**src/rtl/uart_param_txrx.sv**
```systemverilog
// Full-duplex UART, LSB first, optional even/odd parity, 1-2 stop bits; TX and RX run independently.
// TX accepts tx_start only when idle, with no backpressure. RX pulses rx_valid one cycle after the last stop-bit sample.
module uart_param_txrx #(
  parameter int DATA_W       = 8,
  parameter int CLKS_PER_BIT = 16,
  parameter int PARITY       = 0,
  parameter int STOP_BITS    = 1
) (
  input  logic              clk,
  input  logic              rst,
  input  logic              tx_start,
  input  logic [DATA_W-1:0] tx_data,
  output logic              tx_busy,
  output logic              tx_done,
  output logic              txd,
  input  logic              rxd,
  output logic [DATA_W-1:0] rx_data,
  output logic              rx_valid,
  output logic              rx_parity_err,
  output logic              rx_frame_err
);
  localparam int CW = $clog2(CLKS_PER_BIT);
  localparam logic [CW-1:0] BIT_END   = CW'(CLKS_PER_BIT - 1);
  localparam logic [CW-1:0] HALF_END  = CW'(CLKS_PER_BIT / 2 - 1);
  localparam logic [CW-1:0] CNT_ONE   = CW'(1);
  localparam logic [3:0]    LAST_DATA = 4'(DATA_W - 1);
  localparam logic [3:0]    LAST_STOP = 4'(STOP_BITS - 1);

  localparam logic [2:0] S_IDLE   = 3'd0;
  localparam logic [2:0] S_START  = 3'd1;
  localparam logic [2:0] S_DATA   = 3'd2;
  localparam logic [2:0] S_PARITY = 3'd3;
  localparam logic [2:0] S_STOP   = 3'd4;
  localparam logic [2:0] S_WAIT   = 3'd5;

  logic [2:0]        tx_state_q, tx_state_d;
  logic [CW-1:0]     tx_cnt_q, tx_cnt_d;
  logic [3:0]        tx_bit_q, tx_bit_d;
  logic [DATA_W-1:0] tx_sh_q, tx_sh_d;
  logic              tx_par_q, tx_par_d;
  logic              tx_done_q, tx_done_d;

  always_comb begin
    tx_state_d = tx_state_q;
    tx_cnt_d   = tx_cnt_q;
    tx_bit_d   = tx_bit_q;
    tx_sh_d    = tx_sh_q;
    tx_par_d   = tx_par_q;
    tx_done_d  = 1'b0;
    if (tx_state_q == S_IDLE) begin
      if (tx_start) begin
        tx_state_d = S_START;
        tx_cnt_d   = '0;
        tx_bit_d   = '0;
        tx_sh_d    = tx_data;
        tx_par_d   = (PARITY == 2) ? ~^tx_data : ^tx_data;
      end
    end else if (tx_cnt_q != BIT_END) begin
      tx_cnt_d = tx_cnt_q + CNT_ONE;
    end else begin
      tx_cnt_d = '0;
      case (tx_state_q)
        S_START: tx_state_d = S_DATA;
        S_DATA: begin
          tx_sh_d  = tx_sh_q >> 1;
          tx_bit_d = tx_bit_q + 4'd1;
          if (tx_bit_q == LAST_DATA) begin
            tx_bit_d   = '0;
            tx_state_d = (PARITY != 0) ? S_PARITY : S_STOP;
          end
        end
        S_PARITY: tx_state_d = S_STOP;
        default: begin
          tx_bit_d = tx_bit_q + 4'd1;
          if (tx_bit_q == LAST_STOP) begin
            tx_state_d = S_IDLE;
            tx_done_d  = 1'b1;
          end
        end
      endcase
    end
  end

  always_ff @(posedge clk) begin
    if (rst) begin
      tx_state_q <= S_IDLE;
      tx_cnt_q   <= '0;
      tx_bit_q   <= '0;
      tx_sh_q    <= '0;
      tx_par_q   <= 1'b0;
      tx_done_q  <= 1'b0;
    end else begin
      tx_state_q <= tx_state_d;
      tx_cnt_q   <= tx_cnt_d;
      tx_bit_q   <= tx_bit_d;
      tx_sh_q    <= tx_sh_d;
      tx_par_q   <= tx_par_d;
      tx_done_q  <= tx_done_d;
    end
  end

  always_comb begin
    case (tx_state_q)
      S_START:  txd = 1'b0;
      S_DATA:   txd = tx_sh_q[0];
      S_PARITY: txd = tx_par_q;
      default:  txd = 1'b1;
    endcase
  end

  assign tx_busy = (tx_state_q != S_IDLE);
  assign tx_done = tx_done_q;

  logic              rx_s1_q, rx_s2_q;
  logic [2:0]        rx_state_q, rx_state_d;
  logic [CW-1:0]     rx_cnt_q, rx_cnt_d;
  logic [3:0]        rx_bit_q, rx_bit_d;
  logic [DATA_W-1:0] rx_sh_q, rx_sh_d;
  logic              rx_pacc_q, rx_pacc_d, rx_facc_q, rx_facc_d, rx_fe_now;
  logic [DATA_W-1:0] rx_data_q, rx_data_d;
  logic              rx_valid_q, rx_valid_d, rx_perr_q, rx_perr_d, rx_ferr_q, rx_ferr_d;

  always_comb begin
    rx_state_d = rx_state_q;
    rx_cnt_d   = rx_cnt_q;
    rx_bit_d   = rx_bit_q;
    rx_sh_d    = rx_sh_q;
    rx_pacc_d  = rx_pacc_q;
    rx_facc_d  = rx_facc_q;
    rx_fe_now  = rx_facc_q | ~rx_s2_q;
    rx_data_d  = rx_data_q;
    rx_valid_d = 1'b0;
    rx_perr_d  = rx_perr_q;
    rx_ferr_d  = rx_ferr_q;
    case (rx_state_q)
      S_IDLE: begin
        if (!rx_s2_q) begin
          rx_state_d = S_START;
          rx_cnt_d   = '0;
        end
      end
      // Half a bit into the start bit: a high line here means it was a glitch.
      S_START: begin
        if (rx_cnt_q != HALF_END) begin
          rx_cnt_d = rx_cnt_q + CNT_ONE;
        end else begin
          rx_cnt_d   = '0;
          rx_bit_d   = '0;
          rx_pacc_d  = 1'b0;
          rx_facc_d  = 1'b0;
          rx_state_d = rx_s2_q ? S_IDLE : S_DATA;
        end
      end
      S_WAIT: begin
        if (rx_s2_q) rx_state_d = S_IDLE;
      end
      default: begin
        if (rx_cnt_q != BIT_END) begin
          rx_cnt_d = rx_cnt_q + CNT_ONE;
        end else begin
          rx_cnt_d = '0;
          case (rx_state_q)
            S_DATA: begin
              rx_sh_d  = {rx_s2_q, rx_sh_q[DATA_W-1:1]};
              rx_bit_d = rx_bit_q + 4'd1;
              if (rx_bit_q == LAST_DATA) begin
                rx_bit_d   = '0;
                rx_state_d = (PARITY != 0) ? S_PARITY : S_STOP;
              end
            end
            S_PARITY: begin
              rx_pacc_d  = rx_s2_q ^ ((PARITY == 2) ? ~^rx_sh_q : ^rx_sh_q);
              rx_state_d = S_STOP;
            end
            default: begin
              rx_facc_d = rx_fe_now;
              rx_bit_d  = rx_bit_q + 4'd1;
              if (rx_bit_q == LAST_STOP) begin
                rx_valid_d = 1'b1;
                rx_data_d  = rx_sh_q;
                rx_perr_d  = rx_pacc_q;
                rx_ferr_d  = rx_fe_now;
                rx_state_d = rx_fe_now ? S_WAIT : S_IDLE;
              end
            end
          endcase
        end
      end
    endcase
  end

  always_ff @(posedge clk) begin
    if (rst) begin
      rx_s1_q    <= 1'b1;
      rx_s2_q    <= 1'b1;
      rx_state_q <= S_IDLE;
      rx_cnt_q   <= '0;
      rx_bit_q   <= '0;
      rx_sh_q    <= '0;
      rx_pacc_q  <= 1'b0;
      rx_facc_q  <= 1'b0;
      rx_data_q  <= '0;
      rx_valid_q <= 1'b0;
      rx_perr_q  <= 1'b0;
      rx_ferr_q  <= 1'b0;
    end else begin
      rx_s1_q    <= rxd;
      rx_s2_q    <= rx_s1_q;
      rx_state_q <= rx_state_d;
      rx_cnt_q   <= rx_cnt_d;
      rx_bit_q   <= rx_bit_d;
      rx_sh_q    <= rx_sh_d;
      rx_pacc_q  <= rx_pacc_d;
      rx_facc_q  <= rx_facc_d;
      rx_data_q  <= rx_data_d;
      rx_valid_q <= rx_valid_d;
      rx_perr_q  <= rx_perr_d;
      rx_ferr_q  <= rx_ferr_d;
    end
  end

  assign rx_data       = rx_data_q;
  assign rx_valid      = rx_valid_q;
  assign rx_parity_err = rx_perr_q;
  assign rx_frame_err  = rx_ferr_q;
endmodule

```
**config.mk**
```make
export PLATFORM = ihp-sg13g2
export DESIGN_NAME = uart_param_txrx
export DESIGN_NICKNAME = d
export VERILOG_FILES = /design/src/rtl/uart_param_txrx.sv
export SDC_FILE = /design/constraint.sdc
export NUM_CORES = 1
export LEC_CHECK = 0
export BUFFER_PORTS_ARGS = -buffer_cell sg13g2_buf_2
export CAP_MARGIN = 0
export CELL_PAD_IN_SITES_DETAIL_PLACEMENT = 0
export CELL_PAD_IN_SITES_GLOBAL_PLACEMENT = 1
export CORE_ASPECT_RATIO = 1.25
export CORE_MARGIN = 25
export CORE_UTILIZATION = 51
export CTS_CLUSTER_DIAMETER = 50
export CTS_CLUSTER_SIZE = 7
export DETAILED_ROUTE_END_ITERATION = 8
export HOLD_SLACK_MARGIN = 0.05
export PLACE_DENSITY = 0.88
export SYNTH_ARGS = -nofsm -noshare
export SYNTH_HDL_FRONTEND = slang
export SYNTH_SLANG_ARGS = --single-unit
```
**constraint.sdc**
```tcl
create_clock -name clk -period 2.05 [get_ports clk]
set_input_delay 0.1025 -clock clk [delete_from_list [all_inputs] [get_ports clk]]
set_output_delay 0.1025 -clock clk [all_outputs]
set_load 0.05 [all_outputs]
```
==> results of run 1 <==
[worst paths after layout]
path,cells past startpoint,end,from
max,6,rx_state_q[1],rx_cnt_q[0]
min,3,tx_sh_q[7],tx_data[7]
max reg2reg,6,rx_state_q[1],rx_cnt_q[0]
min reg2reg,2,rx_facc_q,rx_facc_q
[state kept, by name, summed over array words and instances, names as in the netlist]
name,count
rx_data,8
rx_sh_q,8
tx_sh_q,8
rx_bit_q,4
rx_cnt_q,4
tx_bit_q,4
tx_cnt_q,4
rx_state_q,3
tx_state_q,3
rx_facc_q,1
rx_frame_err,1
rx_pacc_q,1
rx_parity_err,1
rx_s1_q,1
rx_s2_q,1
rx_valid,1
tx_done,1
tx_par_q,1
[cell families after synthesis]
family / after synthesis
and+or+nand+nor: 169
buffers and inverters: 30
xor gates and xnor gates: 15
muxes: 14
AOI/OAI and AO/OA: 79
other: 1
DFF: 55
[timing repair]
action	CTS	global route
gates resized for setup	0	0
setup buffers	0	0
hold buffers	2	0
endpoints found under the hold margin	3	0
[area by class of cell]
class / instances / area share
timing repair buffer: 49 / 0.06529
inverter: 13 / 0.01131
clock buffer: 9 / 0.02035
clock inverter: 1 / 0.0008479
sequential: 55 / 0.4197
tie: 55 / 0.06218
multi-input combinational: 277 / 0.4203
[cells in the final DEF (no fill, tap or decap), types with 2 or more instances in the layout]
cell type             synthesis  routed
sg13g2_inv_1                 12      13
sg13g2_nand3b_1               4       4
sg13g2_or2_1                  5       5
sg13g2_nand2_1               49      49
sg13g2_xnor2_1               12      12
sg13g2_a221oi_1               2       2
sg13g2_a22oi_1                6       6
sg13g2_tiehi                  1      55
sg13g2_a21oi_1               50      50
sg13g2_o21ai_1               16      16
sg13g2_dlygate4sd3_1          0       2
sg13g2_a21o_1                 5       5
sg13g2_nor4_1                 4       4
sg13g2_nor2_1                30      30
sg13g2_dfrbpq_1              55      55
sg13g2_buf_4                  0       9
sg13g2_nand2b_1              22      22
sg13g2_nor3_1                10      10
sg13g2_nand3_1               12      12
sg13g2_nand4_1                6       6
sg13g2_nor2b_1               10      10
sg13g2_and2_1                 8       8
sg13g2_buf_1                 13      22
sg13g2_mux2_1                14      14
sg13g2_xor2_1                 3       3
sg13g2_buf_2                  3      25
sg13g2_and4_1                 2       2
sg13g2_nor2_2                 2       2
[cell usage after synthesis, drive strengths merged, types with 8 or more instances]
| cell type | n | area, µm² |
|---|---|---|
| dfrbpq | 55 | 2694 |
| nand3 | 12 | 108.9 |
| nor3 | 11 | 107.0 |
| and2 | 8 | 72.58 |
| o21ai | 16 | 145.2 |
| mux2 | 14 | 254.0 |
| xnor2 | 12 | 174.2 |
| nor2b | 11 | 103.4 |
| nand2 | 49 | 355.6 |
| inv | 13 | 72.58 |
| nor2 | 32 | 239.5 |
| nand2b | 22 | 199.6 |
| a21oi | 50 | 453.6 |
| buf | 17 | 145.2 |
[per-layer routing]
metal,global-route usage,wire length [µm],up-vias
Metal3,0.07472,3472,23
Metal1,-,-,1422
Metal5,0,0,-
Metal2,0.1580,5696,1133
Metal4,0,115,0
[worst reg2reg max path, stage delays in order, from the launching register on]
cell             delay [ns]
sg13g2_dfrbpq_1        0.21
sg13g2_buf_1           0.13
sg13g2_nand3_1         0.27
sg13g2_nor2_2          0.12
sg13g2_nand2b_1        0.10
sg13g2_nand4_1         0.26
sg13g2_mux2_1          0.20
[power breakdown]
part           switching (mW)  internal, mW
Clock                   0.222         0.164
Sequential             0.0193          1.49
Combinational           0.168         0.106
Total                   0.409          1.76
==> insert_results.sql, run 1 <==
INSERT INTO impl_metrics (metric_group, metric, value, unit) VALUES
('status', 'outcome', 'finished, final reports clean', ''),
('clock_network', 'h-tree-depth', '3', ''),
('place', 'place_congestion', '0.4614', ''),
('run', 'drv_cap', '0', ''),
('place', 'port_buffers', '25', ''),
('clock_network', 'cts.root.buffer_cell', 'sg13g2_buf_4', ''),
('sta', 'setup-tns-final', '0', 'ns'),
('power', 'power-per-cell-area', '337.3', 'nW/µm²'),
('worst_setup_path', 'worst_setup_path_end_kind', 'register', ''),
('clock_network', 'clock_latency', '0.24', 'ns'),
('drt', 'wirelength', '9.283', 'mm'),
('sta', 'timing.hold.ws', '0.09110', 'ns'),
('worst_setup_path', 'cp_num_buf_inv', '1', ''),
('worst_setup_path', 'crit_arrival', '1.53', 'ns'),
('drt', 'viasPerCell', '5.617', ''),
('worst_setup_path', 'worst-endpoint-required', '2.17', 'ns'),
('worst_setup_path', 'timing.critical_path.cells', 'buf_1 -> nand3_1 -> nor2_2 -> nand2b_1 -> nand4_1 -> mux2_1', ''),
('sta', 'pins_over_their_fanout_limit', '0', ''),
('sta', 'finalSetupViolations', '0', ''),
('layout', 'layout.cells.non_filler', '459', ''),
('clock_network', 'clkTransAtPathRegs', '0.05', 'ns'),
('drt', 'detail_route.drc_violations', '0', ''),
('logic_synthesis', 'yosys-mux-area-fraction', '0.04522', ''),
('logic_synthesis', 'syn-mean-instance-area', '15.47', 'µm²'),
('sta', 'fin_crit_sh', '0.6863', ''),
('sta', 'max_slew.worst_pin.slew', '0.3388', 'ns'),
('logic_synthesis', 'netlist_area', '5617', 'µm²'),
('layout', 'drive_gt1_frac', '0.08715', ''),
('sta', 'fin_crit', '1.407', 'ns'),
('layout', 'final_layout_fill_cell_count', '604', ''),
('worst_setup_path', 'critPathMaxStageDelay', '0.27', 'ns'),
('logic_synthesis', 'syn-instance-count', '363', ''),
('power', 'p_leak', '274.8', 'nW'),
('logic_synthesis', 'synth_simple_gate_area_share', '0.2616', ''),
('grt', 'grt_pass1_wl', '15.59', 'mm'),
('logic_synthesis', 'flip_flop_and_latch_count_after_synthesis', '55', ''),
('layout', 'layout.cell_area.non_filler', '6419', 'µm²'),
('logic_synthesis', 'ys_dominant_reg_cell', 'sg13g2_dfrbpq_1', ''),
('place', 'dpl.cell_count', '447', ''),
('floorplan', 'floorplan.core_area', '10560', 'µm²'),
('logic_synthesis', 'share_of_the_synthesized_area_in_compound_gates_ao_oa_aoi_oai', '0.1347', ''),
('floorplan', 'start_util', '0.5320', ''),
('layout', 'antenna-diode-count', '0', ''),
('logic_synthesis', 'synthDistinctLibCells', '33', ''),
('worst_setup_path', 'cp_slowest_cell', 'sg13g2_nand3_1', ''),
('grt', 'antenna_violations_before_repair', '0', ''),
('layout', 'layout_area_growth_over_synthesis', '14.28', '%'),
('grt', 'grt_max_degree', '9', ''),
('drt', 'drtAntennaViolNets', '0', ''),
('place', 'dp_worst_setup_slack', '0.6782', 'ns'),
('power', 'worst_ir_drop_vdd', '2.286', 'mV'),
('layout', 'utilization', '0.6079', ''),
('grt', 'grt_remaining_overflow', '0', ''),
('grt', 'grt_pass1_vias', '2619', ''),
('sta', 'finalWorstSetupSlack', '0.6430', 'ns'),
('drt', 'drt_pre_antenna_iters', '4', ''),
('sta', 'timing.max_slew.rel_slack', '0.8649', ''),
('layout', 'nNetsFinal', '472', ''),
('floorplan', 'dieArea', '24080', 'µm²'),
('worst_setup_path', 'path_max_fanout', '6', ''),
('sta', 'final-hold-violation-count', '0', ''),
('worst_setup_path', 'timing.critical_path.from_type', 'register', ''),
('grt', 'global_route.usage.total', '0.05613', ''),
('sta', 'fin_skew', '0.008589', 'ns'),
('floorplan', 'horizontal_die_dimension', '143.9', 'µm'),
('logic_synthesis', 'ys_warn_count', '1', ''),
('drt', 'routed-via-count', '2578', ''),
('place', 'dp_hpwl', '7.320', 'mm'),
('floorplan', 'io_pins', '26', ''),
('worst_setup_path', 'path_class', 'reg -> reg', ''),
('layout', 'seq_area', '2694', 'µm²');
Power figures use the tool's default switching activity.
==> run 2, diff against run 1 <==
- CORE_UTILIZATION: 51 -> 43
- PLACE_DENSITY: 0.88 -> 0.79
- clock period: 2.05 -> 1.2 ns (I/O delays scaled with it)
==> insert_results.sql, run 2 (synthesized netlist as in run 1, its figures left out) <==
INSERT INTO impl_metrics (metric_group, metric, value, unit) VALUES
('status', 'outcome', 'finished, final reports clean', ''),
('hold_path', 'hold_class', 'in -> reg', ''),
('drt', 'drt_pre_antenna_iters', '4', ''),
('drt', 'post_drt_wl_per_cell', '20.01', 'µm'),
('clock_network', 'cts.root.buffer_cell', 'sg13g2_buf_4', ''),
('layout', 'seq_area', '2707', 'µm²'),
('layout', 'nNetsFinal', '508', ''),
('worst_setup_path', 'worst-endpoint-required', '1.32', 'ns'),
('power', 'worst_ir_drop_vdd', '5.051', 'mV'),
('layout', 'drive_gt1_frac', '0.1354', ''),
('place', 'dpl.cell_count', '468', ''),
('clock_network', 'cts-buffers-inserted', '9', ''),
('floorplan', 'floorplan.core_area', '12690', 'µm²'),
('floorplan', 'io_pins', '26', ''),
('drt', 'drt_iter0_drc', '123', ''),
('place', 'dp_hpwl', '7.515', 'mm'),
('grt', 'grt_max_degree', '9', ''),
('drt', 'routed-via-count', '2694', ''),
('floorplan', 'chipHeight', '177.8', 'µm'),
('layout', 'layout.cells.non_filler', '495', ''),
('sta', 'max_clock_freq', '841.2', 'MHz'),
('power', 'power-per-cell-area', '557.2', 'nW/µm²'),
('worst_setup_path', 'path_max_fanout', '5', ''),
('clock_network', 'clkTransAtPathRegs', '0.06', 'ns'),
('sta', 'fin_crit_sh', '0.9906', ''),
('sta', 'setup_repair_after_global_routing_missed_its_margin', 'true', ''),
('grt', 'antenna_violations_before_repair', '0', ''),
('layout', 'mostFrequentLayoutCell', 'sg13g2_tiehi', ''),
('worst_setup_path', 'path_class', 'reg -> reg', ''),
('sta', 'timing.max_slew.rel_slack', '0.8906', ''),
('clock_network', 'tritoncts', 'done', ''),
('floorplan', 'fp-row-count', '33', ''),
('drt', 'viasPerCell', '5.442', ''),
('floorplan', 'dieArea', '27060', 'µm²'),
('sta', 'finalSetupViolations', '0', ''),
('layout', 'antenna-diode-count', '0', ''),
('floorplan', 'tap-cell-count', '0', ''),
('sta', 'slew_violations', '0', ''),
('floorplan', 'horizontal_die_dimension', '152.2', 'µm'),
('worst_setup_path', 'cp_num_buf_inv', '1', ''),
('drt', 'drtAntennaViolNets', '0', ''),
('layout', 'final_layout_fill_cell_count', '750', ''),
('drt', 'wirelength', '9.906', 'mm'),
('grt', 'grt_pass1_vias', '2676', ''),
('floorplan', 'start_util', '0.4425', ''),
('drt', 'detail_route.drc_violations', '0', ''),
('layout', 'layout.cells.most_common_list', 'sg13g2_tiehi (55), sg13g2_a21oi_1 (49), sg13g2_nand2_1 (49), sg13g2_dfrbpq_1 (48), sg13g2_buf_1 (41)', ''),
('grt', 'grt_pass1_wl', '15.77', 'mm'),
('place', 'place_congestion', '0.4677', ''),
('sta', 'max_slew.worst_pin.slew', '0.2742', 'ns'),
('clock_network', 'h-tree-depth', '3', ''),
('place', 'port_buffers', '25', ''),
('worst_setup_path', 'worst_setup_path_end_kind', 'register', ''),
('grt', 'global_route.usage.total', '0.04970', ''),
('layout', 'multi_input_area', '2725', 'µm²'),
('clock_network', 'clock_tree_buf_depth', '2', ''),
('worst_setup_path', 'timing.critical_path.from_type', 'register', ''),
('run', 'drv_cap', '0', ''),
('worst_setup_path', 'timing.critical_path.cells', 'nor4_2 -> nor2b_1 -> nor4_2 -> nand4_1 -> buf_2 -> mux2_1', ''),
('clock_network', 'clock_latency', '0.24', 'ns'),
('power', 'p_leak', '389.3', 'nW'),
('sta', 'setup-tns-final', '0', 'ns'),
('worst_setup_path', 'critPathMaxStageDelay', '0.21', 'ns'),
('sta', 'fin_skew', '0.006392', 'ns'),
('sta', 'fin_crit', '1.189', 'ns'),
('sta', 'final-hold-violation-count', '0', ''),
('worst_setup_path', 'critical-path-top-cell-by-count', 'sg13g2_nor4_2', ''),
('worst_setup_path', 'cp_slowest_cell', 'sg13g2_dfrbpq_2', ''),
('grt', 'grt_remaining_overflow', '0', ''),
('layout', 'layout_area_growth_over_synthesis', '21.29', '%'),
('clock_network', 'cts.sinks', '55', ''),
('worst_setup_path', 'crit_arrival', '1.31', 'ns'),
('worst_setup_path', 'timing.critical_path.max_delay_family', 'simple AND/OR/NAND/NOR gates', ''),
('sta', 'pins_over_their_fanout_limit', '0', '');
-- run 2: power by group --
| part | total [mW] | internal [mW] | switching, mW |
|---|---|---|---|
| Combinational | 0.531 | 0.231 | 0.300 |
| Clock | 0.676 | 0.280 | 0.396 |
| Sequential | 2.59 | 2.54 | 0.0451 |
-- run 2: path summary, 6_finish.rpt --
| check | start | to | slack (ns) | depth (start not counted) |
|---|---|---|---|---|
| max reg2reg | rx_bit_q[1] | rx_state_q[1] | 0.01 | 6 |
| min | rst | rx_facc_q | 0.09 | 3 |
| min reg2reg | rx_s1_q | rx_s2_q | 0.29 | 1 |
| max | rx_bit_q[1] | rx_state_q[1] | 0.01 | 6 |
-- run 2: timing repair --
action                                  in CTS  in global routing
setup buffers                                0                 14
endpoints found under the setup margin       0                 27
hold endpoints to repair                     2                  0
resized for setup                            0                 16
hold buffers                                 3                  0
-- run 2: layer usage --
metal | GRT usage | share of wire | routed length [µm]
Metal2 | 0.1372 | 0.60 | 5973
Metal3 | 0.07030 | 0.38 | 3787
Metal4 | 0 | 0.015 | 145
Metal5 | 0 | 0 | 0
-- run 2: worst reg2reg max path: cells and delay by family, from the launching register on --
family	cells	stage delay [ns]
muxes	1	0.13
and+or+nand+nor	4	0.59
buffers and inverters	1	0.14
DFF	1	0.21
-- run 2: per-stage QoR --
step | total power, mW | utilization | cell area, µm² | hold WS (ns) | setup WS (ns)
after floorplan | 2.972 | - | 6009 | 0.1652 | 0.07983
after global placement | 3.110 | 0.5097 | 6470 | 0.2232 | 0.06338
after detailed placement | 3.117 | 0.5097 | 6470 | 0.2268 | 0.03235
after CTS | 3.801 | 0.5243 | 6655 | 0.08289 | 0.003032
after global routing | 3.949 | 0.5367 | 6813 | 0.09618 | -0.07423
final | 3.796 | 0.5367 | 6813 | 0.08536 | 0.01127
-- run 2: layout make-up --
| class | count | area share |
|---|---|---|
| multi-input combinational | 277 | 0.4000 |
| clock inverter | 1 | 0.0007989 |
| tie | 55 | 0.05859 |
| sequential | 55 | 0.3973 |
| clock buffer | 9 | 0.01917 |
| timing repair buffer | 85 | 0.1134 |
| inverter | 13 | 0.01065 |
==> run 3, diff against run 2 <==
- PLACE_DENSITY: 0.79 -> 0.83
==> insert_results.sql, run 3 (synthesized netlist as in run 1, its figures left out) <==
INSERT INTO impl_metrics (metric_group, metric, value, unit) VALUES
('worst_setup_path', 'worst-endpoint-required', '1.32', 'ns'),
('clock_network', 'clock_tree_buf_depth', '2', ''),
('drt', 'post_drt_wl_per_cell', '19.34', 'µm'),
('sta', 'fin_crit_sh', '0.9172', ''),
('hold_path', 'holdPathEnd', 'tx_sh_q[0]', ''),
('drt', 'viasPerCell', '5.598', ''),
('sta', 'final-hold-violation-count', '0', ''),
('place', 'place_congestion', '0.4564', ''),
('worst_setup_path', 'cp_slowest_cell', 'sg13g2_dfrbpq_1', ''),
('worst_setup_path', 'regToRegSetupSlack', '0.1', 'ns'),
('place', 'dp_hpwl', '7.305', 'mm'),
('power', 'p_leak', '390.2', 'nW'),
('floorplan', 'start_util', '0.4425', ''),
('clock_network', 'clock_latency', '0.23', 'ns'),
('grt', 'global_route.usage.metal2', '0.1336', ''),
('worst_setup_path', 'rr_worst_depth', '6', ''),
('power', 'power-per-cell-area', '556.7', 'nW/µm²'),
('sta', 'fin_crit', '1.101', 'ns'),
('clock_network', 'h-tree-depth', '3', ''),
('worst_setup_path', 'timing.rr.start', 'rx_cnt_q[0]', ''),
('floorplan', 'dieArea', '27060', 'µm²'),
('sta', 'setup_repair_after_global_routing_missed_its_margin', 'true', ''),
('run', 'drv_cap', '0', ''),
('drt', 'drtAntennaViolNets', '0', ''),
('worst_setup_path', 'path_class', 'reg -> reg', ''),
('worst_setup_path', 'critPathMaxStageDelay', '0.23', 'ns'),
('layout', 'seq_area', '2705', 'µm²'),
('status', 'outcome', 'finished, final reports clean', ''),
('grt', 'antenna_violations_before_repair', '0', ''),
('drt', 'drt_iter0_drc', '172', ''),
('worst_setup_path', 'worstReg2RegEnd', 'rx_state_q[2]', ''),
('floorplan', 'io_pins', '26', ''),
('clock_network', 'tritoncts', 'done', ''),
('hold_path', 'hold_class', 'in -> reg', ''),
('clock_network', 'clkTransAtPathRegs', '0.05', 'ns'),
('grt', 'grt_remaining_overflow', '0', ''),
('worst_setup_path', 'worst_setup_path_end_kind', 'register', ''),
('grt', 'grt_util_metal3', '0.07055', ''),
('drt', 'routed-via-count', '2760', ''),
('worst_setup_path', 'path_max_fanout', '6', ''),
('layout', 'antenna-diode-count', '0', ''),
('worst_setup_path', 'crit_arrival', '1.22', 'ns'),
('layout', 'multi_input_area', '2722', 'µm²'),
('power', 'worst_ir_drop_vdd', '7.503', 'mV'),
('layout', 'layout.cells.most_common_list', 'sg13g2_tiehi (55), sg13g2_a21oi_1 (50), sg13g2_nand2_1 (49), sg13g2_dfrbpq_1 (49), sg13g2_buf_1 (40)', ''),
('sta', 'timing.max_slew.rel_slack', '0.8914', ''),
('drt', 'detail_route.drc_violations', '0', ''),
('layout', 'mostFrequentLayoutCell', 'sg13g2_tiehi', ''),
('drt', 'drt_pre_antenna_iters', '4', ''),
('grt', 'grt_pass1_wl', '15.64', 'mm'),
('grt', 'global_route.usage.total', '0.04900', ''),
('clock_network', 'cts.sinks', '55', ''),
('layout', 'drive_gt1_frac', '0.1298', ''),
('floorplan', 'tap-cell-count', '0', ''),
('sta', 'max_slew.worst_pin.slew', '0.2724', 'ns'),
('grt', 'use_metal4', '0', ''),
('hold_path', 'whs_path_depth', '4', ''),
('layout', 'nNetsFinal', '506', ''),
('place', 'port_buffers', '25', ''),
('clock_network', 'cts.root.buffer_cell', 'sg13g2_buf_4', ''),
('sta', 'finalSetupViolations', '0', ''),
('sta', 'max_clock_freq', '908.6', 'MHz'),
('grt', 'busiest_layer', 'Metal2', ''),
('sta', 'timing.hold.ws', '0.1279', 'ns'),
('sta', 'fin_skew', '0.005975', 'ns'),
('layout', 'layout_area_growth_over_synthesis', '20.35', '%'),
('clock_network', 'cts-buffers-inserted', '9', ''),
('sta', 'slew_violations', '0', ''),
('floorplan', 'horizontal_die_dimension', '152.2', 'µm'),
('floorplan', 'floorplan.core_area', '12690', 'µm²'),
('floorplan', 'chipHeight', '177.8', 'µm'),
('drt', 'wirelength', '9.536', 'mm'),
('grt', 'grt_max_degree', '9', ''),
('sta', 'pins_over_their_fanout_limit', '0', ''),
('floorplan', 'fp-row-count', '33', ''),
('grt', 'grt_pass1_vias', '2735', ''),
('worst_setup_path', 'timing.critical_path.from_type', 'register', ''),
('worst_setup_path', 'timing.critical_path.cells', 'and3_2 -> nand2_1 -> nand2b_1 -> nand4_1 -> buf_2 -> mux2_1', ''),
('layout', 'final_layout_fill_cell_count', '758', ''),
('hold_path', 'hold_start', 'tx_data[0]', ''),
('sta', 'setup-tns-final', '0', 'ns');
==> run 3: cell types whose count changed in the layout (fill, tap and decap cells not counted) <==
cell and delta:
sg13g2_buf_8 -3, sg13g2_and4_1 -1, sg13g2_dfrbpq_2 -1, sg13g2_and4_2 +1
sg13g2_a21oi_1 +1, sg13g2_a21oi_2 -1, sg13g2_buf_4 +1, sg13g2_dlygate4sd3_1 +1
sg13g2_dfrbpq_1 +1, sg13g2_buf_1 -1
==> run 3: worst max path at each step <==
stage,start,to,slack (ns),cells past startpoint
6_report,rx_cnt_q[0],rx_state_q[2],0.1,6
2_1_floorplan,rx_bit_q[0],rx_state_q[1],0.08,5
5_1_grt,rx_bit_q[0],rx_state_q[0],-0.01,6
3_5_place_dp,rx_cnt_q[1],rx_pacc_q,-0.005,5
4_1_cts,rx_cnt_q[1],rx_state_q[0],0.02,6
3_3_place_gp,rx_cnt_q[1],rx_pacc_q,0.07,5
==> run 3: timing repair <==
| action | in CTS | in global routing |
|---|---|---|
| hold buffers | 4 | 0 |
| gates resized for setup | 1 | 15 |
| pin swaps | 1 | 6 |
| setup buffers | 3 | 11 |
| endpoints found under the hold margin | 6 | 0 |
| setup endpoints to repair | 2 | 22 |
==> run 3: area by class of cell <==
| class | count | share of cell area |
|---|---|---|
| clock inverter | 1 | 0.0008052 |
| sequential | 55 | 0.4002 |
| timing repair buffer | 83 | 0.1074 |
| multi-input combinational | 277 | 0.4026 |
| tie | 55 | 0.05904 |
| inverter | 13 | 0.01074 |
| clock buffer | 9 | 0.01932 |
==> run 3: layer usage <==
layer | vias to the layer above | wire [µm]
Metal1 | 1490 | -
Metal2 | 1207 | 5472
Metal3 | 63 | 3714
Metal4 | 0 | 349
Metal5 | - | 0
==> run 3: worst max-delay path: cells and delay by family (launching register included) <==
| kind | cells | cell delay [ns] |
|---|---|---|
| AND/OR/NAND/NOR | 4 | 0.49 |
| buffers and inverters | 1 | 0.12 |
| multiplexers | 1 | 0.13 |
| flip-flops | 1 | 0.23 |
==> run 3: power by group <==
group          switching, mW  internal [mW]
clock network          0.377          0.279
logic                  0.292          0.232
registers             0.0427           2.54
==> run 3: per-stage QoR <==
| stage | setup slack [ns] | util | instances | instance area [µm²] | power, mW |
|---|---|---|---|---|---|
| floorplan | 0.07983 | - | 417 | 6009 | 2.972 |
| global placement | 0.06755 | 0.5046 | 465 | 6405 | 3.107 |
| detailed placement | -0.004909 | 0.5046 | 465 | 6405 | 3.114 |
| CTS | 0.01556 | 0.5230 | 482 | 6639 | 3.786 |
| global route | -0.01148 | 0.5326 | 493 | 6760 | 3.925 |
| finish | 0.09937 | 0.5326 | 493 | 6760 | 3.764 |
